<file path="config.mk">
export PLATFORM = asap7
export DESIGN_NAME = mem_wb_pipe_reg
export DESIGN_NICKNAME = d
export VERILOG_FILES = /design/src/rtl/mem_wb_pipe_reg.sv
export SDC_FILE = /design/constraint.sdc
export NUM_CORES = 1
export LEC_CHECK = 0
export BUFFER_PORTS_ARGS = -buffer_cell BUFx2_ASAP7_75t_R
export CAP_MARGIN = 20
export CORE_MARGIN = 1
export CORE_UTILIZATION = 53
export CORNER = TC
export DETAILED_ROUTE_END_ITERATION = 10
export PLACE_DENSITY_LB_ADDON = 0.08
export SLEW_MARGIN = 20
export SYNTH_ARGS = -nofsm -noshare
export SYNTH_HDL_FRONTEND = slang
export SYNTH_SLANG_ARGS = --single-unit
</file>
<file path="constraint.sdc">
# times in ps, capacitances in fF
create_clock -name clk -period 710 [get_ports clk]
set_clock_uncertainty 5 [all_clocks]
set_input_delay 71 -clock clk [delete_from_list [all_inputs] [get_ports clk]]
set_output_delay 71 -clock clk [all_outputs]
set_load 0.5 [all_outputs]
</file>
<file path="src/rtl/mem_wb_pipe_reg.sv">
// mem_wb_pipe_reg -- MEM/WB pipeline register with write-back mux,
// WB-to-EX forwarding compare and a consecutive-stall counter.
//
// Ports
//   clk, rst_n          : clock (rising edge), async active-low reset
//   hit                 : data-cache hit; 0 stalls MEM, so the register holds
//   flush               : squash the instruction entering WB (bubble in)
//   valid_in            : MEM holds a real instruction
//   read_data,
//   alu_result          : load data / ALU result from MEM
//   write_reg           : destination register
//   reg_write,
//   mem_to_reg          : write-back control
//   rs, rt              : EX-stage sources for the forwarding compare
//   *_out, valid_out    : registered stage contents
//   wb_data             : selected write-back value (combinational)
//   fwd_rs, fwd_rt      : WB-to-EX forwarding hit (combinational)
//   stall_cycles        : current consecutive-stall length, saturating
module mem_wb_pipe_reg #(
  parameter int DATA_W = 32,
  parameter int REG_AW = 5,
  parameter int CNT_W  = 8
) (
  input  logic              clk,
  input  logic              rst_n,
  input  logic              hit,
  input  logic              flush,
  input  logic              valid_in,
  input  logic [DATA_W-1:0] read_data,
  input  logic [DATA_W-1:0] alu_result,
  input  logic [REG_AW-1:0] write_reg,
  input  logic              reg_write,
  input  logic              mem_to_reg,
  input  logic [REG_AW-1:0] rs,
  input  logic [REG_AW-1:0] rt,
  output logic [DATA_W-1:0] read_data_out,
  output logic [DATA_W-1:0] alu_result_out,
  output logic [REG_AW-1:0] write_reg_out,
  output logic              reg_write_out,
  output logic              mem_to_reg_out,
  output logic              valid_out,
  output logic [DATA_W-1:0] wb_data,
  output logic              fwd_rs,
  output logic              fwd_rt,
  output logic [CNT_W-1:0]  stall_cycles
);

  localparam int STAGES = 1;

  // Data payload: held on stall and on flush.
  typedef struct packed {
    logic [DATA_W-1:0] read_data;
    logic [DATA_W-1:0] alu_result;
    logic [REG_AW-1:0] write_reg;
  } wb_data_t;

  // Control payload: cleared on flush so a squashed slot never commits.
  typedef struct packed {
    logic reg_write;
    logic mem_to_reg;
  } wb_ctrl_t;

  wb_data_t          data_d, data_q;
  wb_ctrl_t          ctrl_d, ctrl_q;
  logic [STAGES:0]   vld_pipe;
  logic [CNT_W-1:0]  stall_q;

  // vld_pipe[0] is the MEM-side valid, vld_pipe[STAGES] the WB-side one.
  assign vld_pipe[0] = valid_in;

  always_comb begin
    data_d.read_data  = read_data;
    data_d.alu_result = alu_result;
    data_d.write_reg  = write_reg;
    // Bubbles and writes to r0 are dropped here, so nothing downstream
    // (including the forwarding compare) needs to re-check them.
    ctrl_d.reg_write  = reg_write & valid_in & (write_reg != '0);
    ctrl_d.mem_to_reg = mem_to_reg;
  end

  // Stage registers. Flush wins over the stall hold.
  always_ff @(posedge clk or negedge rst_n) begin
    if (!rst_n) begin
      data_q             <= '0;
      ctrl_q             <= '0;
      vld_pipe[STAGES]   <= 1'b0;
    end else if (flush) begin
      ctrl_q             <= '0;
      vld_pipe[STAGES]   <= 1'b0;
    end else if (hit) begin
      data_q             <= data_d;
      ctrl_q             <= ctrl_d;
      vld_pipe[STAGES]   <= vld_pipe[0];
    end
  end

  // Stall counter: independent of flush; any hit edge restarts it.
  always_ff @(posedge clk or negedge rst_n) begin
    if (!rst_n)
      stall_q <= '0;
    else if (hit)
      stall_q <= '0;
    else if (!(&stall_q))
      stall_q <= stall_q + 1'b1;
  end

  assign read_data_out  = data_q.read_data;
  assign alu_result_out = data_q.alu_result;
  assign write_reg_out  = data_q.write_reg;
  assign reg_write_out  = ctrl_q.reg_write;
  assign mem_to_reg_out = ctrl_q.mem_to_reg;
  assign valid_out      = vld_pipe[STAGES];
  assign stall_cycles   = stall_q;

  assign wb_data = ctrl_q.mem_to_reg ? data_q.read_data : data_q.alu_result;

  // rs/rt == 0 never forwards: r0 is hardwired zero.
  assign fwd_rs = ctrl_q.reg_write && (data_q.write_reg == rs) && (rs != '0);
  assign fwd_rt = ctrl_q.reg_write && (data_q.write_reg == rt) && (rt != '0);

endmodule
</file>
==> results.txt, run 1 <==
register area share after synthesis: 0.507
final WL: 1.46 mm
Fill cells: 645
total gr overflow: 0
Inserted Diodes: 0
run status: complete, no violations
fin area: 80.3 sq um
Yosys warning count: 1
Multi-input gate area: 23.6 sq um
adder-cell share of the synthesized area: 0
Final TNS setup: 0 ps
CTS tree: done
Routed Antenna Nets: 0
CP Cell Sequence: BUFx3, NAND2x1, OA21x2, BUFx2
first-pass GRT wire length: 2.34 mm
# clock sinks: 80
M2 WL: 483 um
drt drc: 0
register area: 30.3 sq um
routed wire length per instance: 1.85 um
Simple-Gate Fraction of Synth Area: 0.179
Crit path max-delay family: flip-flops
die width: 12.6 um
global router's overall resource usage: 0.112
die height: 12.6 um
cts bufs inserted: 9
Flop pwr share: 0.418
worst path required time: 634 ps
Worst Tran Pin Value: 226 ps
row count: 39
unrepaired setup endpoints after global routing: no
Area Growth Syn to Fin: 34.1%
Gate power share: 0.323
post-synthesis cell count: 444
Core Footprint: 111 sq um
HP Class: input port to flop
PostCTS Resize Cnt: 0
synthesized area: 59.9 sq um
nets@finish: 796
Worst path slowest cell: DFFASRHQNx1
H-tree lvl count: 3
most frequent cells in the layout: BUFx2 (209), INVx1 (82), DFFASRHQNx1 (80), TIEHIx1 (80), AND3x1 (71)
final hold vios: 0
DR pass1 iterations: 3
vias per cell: 6.37
main combinational cell family by area after synthesis: compound AO/OA/AOI/OAI gates
Slew Limit Fails: 0
critical path capture point type: output pin
P_sw: 101 uW
xor and xnor area share after synthesis: 0.0241
Compound-Gate Fraction of Synth Area: 0.191
fmax: 2160 MHz
Longest Clk Path Bufs: 2
Crit Path Class: flop to output pin
Internal: 208 uW
Port-buffer cells: 199
Synth cell types: 21
die area: 159 sq um
Area after DPL: 78.7 sq um
Worst slew margin: 0.293
largest net degree at the start of global routing: 77
top post-synthesis cells by area: DFFASRHQNx1 (51%), AND3x1 (10%), AO21x1 (10%), OA21x2 (6.3%), INVx1 (6.1%)
Worst path max stage delay: 132 ps
later-pin clock latency in the skew report: 66 ps
Setup Fix Bufs, Post-CTS: 0
hold_buf cts: 0
Crit path depth: 4
MaxCap Viol Count: 0
largest fanout on the critical path: 46
commonest non-fill, non-tap cell in the layout: BUFx2
max layer used: M5
Pleak: 52.9 nW
post-DP HPWL: 1.10 mm
RePlAce Congestion: 0.564
switch share: 0.327
final period utilization: 0.653
Clock Tree Root: BUFx2
syn avg cell area: 0.135 sq um
M3 wire len: 694 um
Initial Util: 0.537
Final setup viols: 0
WP buf/inv: 2
Synth area leader: DFFASRHQNx1
routed vias: 5055
Max IR drop VDD: 1.94 mV
Hold WS: 23.3 ps
min cycle time layout: 464 ps
number of synthesized register bits: 80
FF-to-FF path depth: 3
Cell Pwr Density: 3850 nW/um^2
Hold Path Cell Cnt: 3
Synth top area share: 0.507
clk slew on worst S/H paths: 42 ps
share of layout cells above drive strength 1: 0.386
Worst Path Arrival: 388 ps
Top-Level Pins: 200
vias in the first global route: 4933
routed wl M4: 179 um
clock share of power: 0.259
critical path launch point type: flop
DR iter-0 viols: 151
## layer usage
metal  vias up  global-route usage
M7           -                   0
M6           0                   0
M5           0              0.0543
M4         126              0.0459
M3         411               0.216
M2        2629               0.238
M1        1889                   -
## layout make-up
type	instances	area share
clock buffer	13	0.0167
clock inverter	3	0.00309
tap	78	0.0283
timing repair buffer	207	0.192
sequential	80	0.378
tie	80	0.0436
inverter	83	0.0454
multi-input combinational	249	0.294
## worst reg2reg max path, delay by kind of cell (launching register included)
family	cells	stage delay (ps)
AOI/OAI and AO/OA	1	20
DFF	1	84
and+or+nand+nor	2	144
## state kept, by name (all words and copies together), names as in the netlist
register        flops
alu_result_out     32
read_data_out      32
stall_cycles        8
write_reg_out       5
mem_to_reg_out      1
reg_write_out       1
valid_out           1
## metrics by stage
stage | power (mW) | std cells | worst slack, ps | utilization
final | 0.309 | 793 | 246 | 0.721
after global routing | 0.321 | 793 | 231 | 0.721
after CTS | 0.310 | 793 | 259 | 0.721
after detailed placement | 0.233 | 777 | 338 | 0.706
after global placement | 0.231 | 774 | 341 | 0.702
after floorplan | 0.189 | 523 | 454 | -
## kinds of logic (layout without fill, tap and decap cells)
| kind of cell | after synthesis | after routing |
|---|---|---|
| AOI/OAI and AO/OA | 119 | 119 |
| other | 1 | 80 |
| buffers and inverters | 114 | 306 |
| and+or+nand+nor | 121 | 121 |
| DFF | 80 | 80 |
| xor gates and xnor gates | 9 | 9 |
## power by group through the flow
stage          combinational, mW  clock [mW]  sequential (mW)
3_3_place_gp              0.0982           0            0.133
5_1_grt                    0.106      0.0850            0.130
4_1_cts                    0.100      0.0808            0.129
3_5_place_dp              0.0998           0            0.133
6_report                  0.0998      0.0800            0.129
2_1_floorplan             0.0583           0            0.131
## worst paths after layout
check,startpoint,endpoint,slack [ps]
setup / recovery,mem_to_reg_out,wb_data[1],246
hold / removal,read_data[28],read_data_out[28],23
setup reg to reg,stall_cycles[0],stall_cycles[5],435
hold reg to reg,stall_cycles[7],stall_cycles[7],59
max in group asynchronous,rst_n,read_data_out[15],526
min in group asynchronous,rst_n,read_data_out[18],24
## cells in the mapped netlist, drive strengths merged
| master | count |
|---|---|
| INV | 83 |
| DFFASRHQN | 80 |
| AND3 | 71 |
| AO21 | 69 |
| NAND2 | 37 |
| OA21 | 37 |
| BUF | 31 |
| XOR2 | 8 |
| OA211 | 5 |
| OAI21 | 5 |
| AND4 | 4 |
| OR3 | 3 |
| OR5 | 3 |
| NOR2 | 2 |
| AOI211 | 1 |
| AOI21 | 1 |
| AOI22 | 1 |
| OR2 | 1 |
| TIEHI | 1 |
| XNOR2 | 1 |
Note: power is estimated with default switching activity, not from simulation.
==> inputs of run 2 (changes only) <==
--- a/config.mk
+++ b/config.mk
@@ -5,10 +5,11 @@
 export SDC_FILE = /design/constraint.sdc
 export NUM_CORES = 1
 export LEC_CHECK = 0
+export ABC_AREA = 1
 export BUFFER_PORTS_ARGS = -buffer_cell BUFx2_ASAP7_75t_R
 export CAP_MARGIN = 20
 export CORE_MARGIN = 1
-export CORE_UTILIZATION = 53
+export CORE_UTILIZATION = 50
 export CORNER = TC
 export DETAILED_ROUTE_END_ITERATION = 10
 export PLACE_DENSITY_LB_ADDON = 0.08
==> constraint.sdc (replaced) <==
# times in ps, capacitances in fF
create_clock -name clk -period 440 [get_ports clk]
set_clock_uncertainty 5 [all_clocks]
set_input_delay 44 -clock clk [delete_from_list [all_inputs] [get_ports clk]]
set_output_delay 44 -clock clk [all_outputs]
set_load 0.5 [all_outputs]
==> run 2 against run 1 <==
  * Critical path depth unchanged
  * Count of clock-buffer cells in the layout unchanged
  * Sequential share of layout area is 0.71 points lower
  * Hold slack worse by 19 ps
  * Clock power increased by 62%
  * Via count is the same
  * Final cell count increased by 2.5%
  * Routed wire length is 0.34% higher
  * Global-route usage down 0.77 points
  * Combinational power rose by 54%
  * Power up 59%
  * Cell area increased by 1.9%
==> results.txt, run 2 <==
PostCTS Resize Cnt: 0 (unchanged)
Top-Level Pins: 200 (unchanged)
Crit Path Class: flop to output pin
post-synthesis cell count: 460 (+3.6%)
vias in the first global route: 4833 (-2.0%)
Worst path slowest cell: DFFASRHQNx1
placed instance count: 795 (+2.3%)
share of layout cells above drive strength 1: 0.334 (-0.0518)
Final Util: 0.688 (-0.0327)
Routed Antenna Nets: 0 (unchanged)
row count: 40 (+2.6%)
HP Class: input port to flop
MaxCap Viol Count: 0 (unchanged)
WP buf/inv: 2 (unchanged)
die height: 13.1 um (+3.5%)
post-DP HPWL: 1.15 mm (+4.2%)
nets@finish: 815 (+2.4%)
global router's overall resource usage: 0.104 (-0.00766)
Longest Clk Path Bufs: 2 (unchanged)
worst path required time: 391 ps (-243 ps)
final period utilization: 0.712
commonest non-fill, non-tap cell in the layout: BUFx2
routed wire length per instance: 1.81 um (-2.1%)
Yosys warning count: 1 (unchanged)
# clock sinks: 80 (unchanged)
top-count cell post-synth: AO21x1
Pleak: 54.2 nW (+2.3%)
die width: 13.1 um (+3.5%)
synthesized area: 61.3 sq um (+2.4%)
first-pass GRT wire length: 2.25 mm (-4.1%)
min cycle time layout: 313 ps
cts bufs inserted: 9 (unchanged)
Core Footprint: 119 sq um (+6.8%)
later-pin clock latency in the skew report: 62 ps (-4 ps)
Worst Tran Pin Value: 187 ps (-39.1 ps)
largest net degree at the start of global routing: 67 (-13%)
Crit path max-delay family: buffers and inverters
Synth area leader: DFFASRHQNx1
critical path launch point type: flop
non-filler cells, final: 813 (+2.5%)
Final TNS setup: 0 ps (unchanged)
largest fanout on the critical path: 36 (-22%)
number of synthesized register bits: 80 (unchanged)
register area: 30.3 sq um (unchanged)
Cell Pwr Density: 6020 nW/um^2 (+56%)
Worst path max stage delay: 62 ps (-71 ps)
Final setup viols: 0 (unchanged)
H-tree lvl count: 3 (unchanged)
vias per cell: 6.22 (-2.5%)
Power Total: 492 uW (+59%)
run status: complete, no violations
syn avg cell area: 0.133 sq um (-1.2%)
top post-synthesis cells by area: DFFASRHQNx1 (49%), AO21x1 (14%), AND3x1 (9.7%), NOR2x1 (6.4%), INVx1 (6.1%)
Fill cells: 670 (+3.9%)
busiest grt layer: M2
M3 Resource Use GR: 0.192 (-0.0242)
Synth top area share: 0.495 (-0.0118)
Multi-input gate area: 24.7 sq um (+4.9%)
GRT M2 Usage: 0.230 (-0.00744)
unrepaired setup endpoints after global routing: no
Worst slew margin: 0.415 (+0.122)
Synth top cells by count: AO21x1 (101), INVx1 (85), DFFASRHQNx1 (80), AND3x1 (68), NOR2x1 (45)
Area Growth Syn to Fin: 33.5%
FFs w/ async S/R, synth: 1.00 (unchanged)
final WL: 1.47 mm (+0.34%)
Worst Path Arrival: 264 ps (-123 ps)
Synth cell types: 26 (+24%)
Clock Tree Root: BUFx4
fmax: 3190 MHz
Slew Limit Fails: 0 (unchanged)
DR pass1 iterations: 3 (unchanged)
CTS tree: done
Inserted Diodes: 0 (unchanged)
total gr overflow: 0 (unchanged)
Max IR drop VDD: 3.12 mV (+61%)
DR iter-0 viols: 77 (-49%)
critical path capture point type: output pin
grt M4 use: 0.0455 (-0.000404)
CP Cell Sequence: BUFx3, NOR2x1, AO21x1, BUFx2
routed vias: 5055 (unchanged)
register area share after synthesis: 0.495 (-0.0118)
die area: 171 sq um (+7.2%)
Port-buffer cells: 199 (unchanged)
final hold vios: 0 (unchanged)
Initial Util: 0.515 (-0.0220)
Main synth FF type: DFFASRHQNx1
most frequent cells in the layout: BUFx2 (204), AO21x1 (101), INVx1 (85)
drt drc: 0 (unchanged)
RePlAce Congestion: 0.563 (-0.11%)
clk slew on worst S/H paths: 24 ps (-18 ps)
-- run 2: cell count changes in the layout (fill, tap and decap cells not counted), moves of 3 or more --
cell	before	now
OA21x2	37	0
INVx1	82	85
NOR2x1	2	45
INVx2	1	4
NAND2x1	37	8
OR5x1	3	0
BUFx4	0	9
OA211x2	5	0
AND4x1	4	1
AND3x1	71	68
BUFx2	209	204
AO21x1	69	101
AND2x2	0	3
-- run 2: where the power goes --
part           internal [mW]  switching [mW]  leakage (nW)
Clock                 0.0620          0.0684          1.98
Combinational         0.0802          0.0739          38.8
Sequential             0.193          0.0148          13.4
-- run 2: path summary, 6_finish.rpt --
path,start,end,slack [ps],cells after the start
min,reg_write,reg_write_out,4,3
max in group asynchronous,rst_n,alu_result_out[19],312,3
min reg2reg,reg_write_out,reg_write_out,54,1
max reg2reg,stall_cycles[0],stall_cycles[6],212,6
min in group asynchronous,rst_n,stall_cycles[1],11,2
max,mem_to_reg_out,wb_data[18],127,4
-- run 2: stage by stage --
stage | hold slack, ps | area [sq um] | setup WS (ps)
floorplan | 17.8 | 64.7 | 229
global placement | 53.3 | 80.0 | 130
detailed placement | 53.9 | 80.0 | 124
CTS | 1.27 | 81.8 | 126
global route | 1.41 | 81.8 | 113
finish | 3.86 | 81.8 | 127
-- run 2: final cells by class --
cell class | count | share of cell area
clock buffer | 13 | 0.0180
clock inverter | 2 | 0.00178
timing repair buffer | 208 | 0.188
sequential | 80 | 0.371
tie | 80 | 0.0428
inverter | 89 | 0.0483
tap | 80 | 0.0285
multi-input combinational | 261 | 0.302
-- run 2: per-layer routing --
| metal | share of wire | routed length [um] |
|---|---|---|
| M2 | 0.33 | 484 |
| M3 | 0.45 | 656 |
| M4 | 0.15 | 218 |
| M5 | 0.074 | 109 |
| M6 | 0 | 0 |
| M7 | 0 | 0 |
-- run 2: repair_timing --
| action | 4_1_cts | 5_1_grt |
|---|---|---|
| hold endpoints to repair | 5 | 0 |
| hold buffers | 3 | 0 |
| setup buffers | 0 | 0 |
-- run 2: worst reg2reg max path, stage delays in order (launching register included) --
cell and delay [ps]:
DFFASRHQNx1 78, NOR2x2 34, NAND2x2 26, NOR2x2 20, NAND2x1 23, NOR2x1 16, NOR2x1 11
-- run 2: logic make-up (layout without fill, tap and decap cells) --
kind of cell              after synthesis  count (layout)  synth area share
and+or+nand+nor                       135             135             0.202
AOI/OAI and AO/OA                     118             118             0.180
buffers and inverters                 118             312             0.101
DFF                                    80              80             0.495
xor gates and xnor gates                8               8            0.0209
other                                   1              80          0.000714
==> inputs of run 3 (changes only) <==
==> constraint.sdc (replaced) <==
# times in ps, capacitances in fF
create_clock -name clk -period 320 [get_ports clk]
set_clock_uncertainty 5 [all_clocks]
set_input_delay 32 -clock clk [delete_from_list [all_inputs] [get_ports clk]]
set_output_delay 32 -clock clk [all_outputs]
set_load 0.5 [all_outputs]
==> run 3 against run 2 <==
  * The flow now finishes with violations (negative hold slack)
  * Critical path depth unchanged
  * Power up 46%
  * Flip-flop and latch count unchanged
  * Setup slack worse by 110 ps
  * Combinational power up 48%
  * Count of clock-buffer cells in the layout unchanged
  * Routed wire length up 5.7%
==> results.txt, run 3 (synthesis results as in run 2) <==
Core Footprint: 119 sq um (unchanged)
Routed Antenna Nets: 0 (unchanged)
post-DP HPWL: 1.10 mm (-4.2%)
critical path capture point type: output pin
violated checks: negative hold slack
final period utilization: 0.949
largest fanout on the critical path: 37 (+2.8%)
DR pass1 iterations: 4 (+1)
largest net degree at the start of global routing: 81 (+21%)
# clock sinks: 80 (unchanged)
Worst slew margin: 0.360 (-0.0548)
HP Class: input port to asynchronous set/reset pin
Worst Path Arrival: 267 ps (+3 ps)
fmax: 3290 MHz
Clock Tree Root: BUFx4
FF-to-FF path depth: 6 (unchanged)
die width: 13.1 um (unchanged)
Port-buffer cells: 199 (unchanged)
clk slew on worst S/H paths: 25 ps (about the same)
routed wl M4: 231 um (+6.0%)
first-pass GRT wire length: 2.43 mm (+8.4%)
Final setup viols: 0 (unchanged)
Longest Clk Path Bufs: 2 (unchanged)
most frequent cells in the layout: BUFx2 (273), AO21x1 (101), INVx1 (85)
nets@finish: 888 (+9.0%)
Inserted Diodes: 0 (unchanged)
die height: 13.1 um (unchanged)
unrepaired setup endpoints after global routing: no
routed vias: 5434 (+7.5%)
M2 WL: 494 um (+2.1%)
M3 wire len: 727 um (+11%)
Crit Path Class: flop to output pin
Worst Tran Pin Value: 205 ps (+17.5 ps)
final hold vios: 5 (+5)
min cycle time layout: 304 ps
later-pin clock latency in the skew report: 63 ps (about the same)
DR iter-0 viols: 123 (+60%)
critical path launch point type: flop
die area: 171 sq um (unchanged)
final WL: 1.55 mm (+5.7%)
drt drc: 0 (unchanged)
row count: 40 (unchanged)
Pleak: 59.8 nW (+10%)
worst path required time: 283 ps (-108 ps)
Max IR drop VDD: 5.12 mV (+64%)
run status: finished with violations
cts bufs inserted: 9 (unchanged)
r2r setup slk: 93 ps (-118 ps)
total gr overflow: 0 (unchanged)
H-tree lvl count: 3 (unchanged)
Hold WS: -9.14 ps (-13.0 ps)
Cell Pwr Density: 8220 nW/um^2 (+37%)
vias in the first global route: 5285 (+9.4%)
RePlAce Congestion: 0.575 (+2.1%)
Slew Limit Fails: 0 (unchanged)
placed instance count: 797 (+0.25%)
vias per cell: 6.13 (-1.5%)
CTS tree: done
Area Growth Syn to Fin: 42.8%
routed wire length per instance: 1.75 um (-3.2%)
global router's overall resource usage: 0.110 (+0.00623)
Top-Level Pins: 200 (unchanged)
Setup Fix Bufs, Post-CTS: 0 (unchanged)
non-filler cells, final: 887 (+9.1%)
Final TNS setup: 0 ps (unchanged)
commonest non-fill, non-tap cell in the layout: BUFx2
MaxCap Viol Count: 0 (unchanged)
share of layout cells above drive strength 1: 0.395 (+0.0610)
Initial Util: 0.515 (unchanged)
[run 3: cell types whose count changed in the layout (fill, tap and decap cells not counted), sizes merged]
cell and change:
BUF +73, INV +1
[run 3: what timing repair did]
item                                   CTS  global route
gates resized for setup                  0             2
endpoints found under the hold margin  115             3
setup endpoints to repair                0             7
hold buffers                            71             3
[run 3: power by group]
part / internal, mW / switching [mW]
Combinational: 0.122 / 0.106
Sequential: 0.265 / 0.0206
Clock: 0.104 / 0.102
Total: 0.491 / 0.229
[run 3: worst max-delay path, stage by stage (launching register included)]
cell	delay (ps)
DFFASRHQNx1	65
BUFx4f	46
NOR2x1	28
AO21x1	26
BUFx2	19
[run 3: through the flow]
step	setup WS [ps]	utilization	total power, mW	hold WS, ps	area (sq um)
after floorplan	109	-	0.410	5.84	64.7
after global placement	80.7	0.674	0.501	52.3	80.2
after detailed placement	78.7	0.674	0.503	52.6	80.2
after CTS	13.5	0.734	0.720	0.323	87.3
after global routing	3.66	0.736	0.745	0.324	87.5
final	16.2	0.736	0.720	-9.14	87.5
[run 3: area by class of cell]
| type | instances | area [sq um] |
|---|---|---|
| Clock buffer | 13 | 1.71 |
| Inverter | 89 | 3.95 |
| Timing Repair Buffer | 281 | 20.7 |
| Tap cell | 80 | 2.33 |
| Sequential cell | 80 | 30.3 |
| Clock inverter | 3 | 0.233 |
| Multi-Input combinational cell | 261 | 24.7 |
| Fill cell | 637 | 31.4 |
| Tie cell | 80 | 3.50 |
[run 3: path summary, 6_finish.rpt]
check	start	end
setup reg to reg	stall_cycles[0]	stall_cycles[6]
hold reg to reg	reg_write_out	reg_write_out
min in group clk	write_reg[4]	write_reg_out[4]
setup / recovery	mem_to_reg_out	wb_data[14]
max in group asynchronous	rst_n	read_data_out[20]
hold / removal	rst_n	stall_cycles[2]
[run 3: routing by layer]
| layer | GRT usage | part of all wire | vias up |
|---|---|---|---|
| M1 | - | - | 2066 |
| M2 | 0.237 | 0.32 | 2796 |
| M3 | 0.213 | 0.47 | 455 |
| M4 | 0.0481 | 0.15 | 117 |
| M5 | 0.0479 | 0.063 | 0 |
| M6 | 0 | 0 | 0 |
| M7 | 0 | 0 | - |
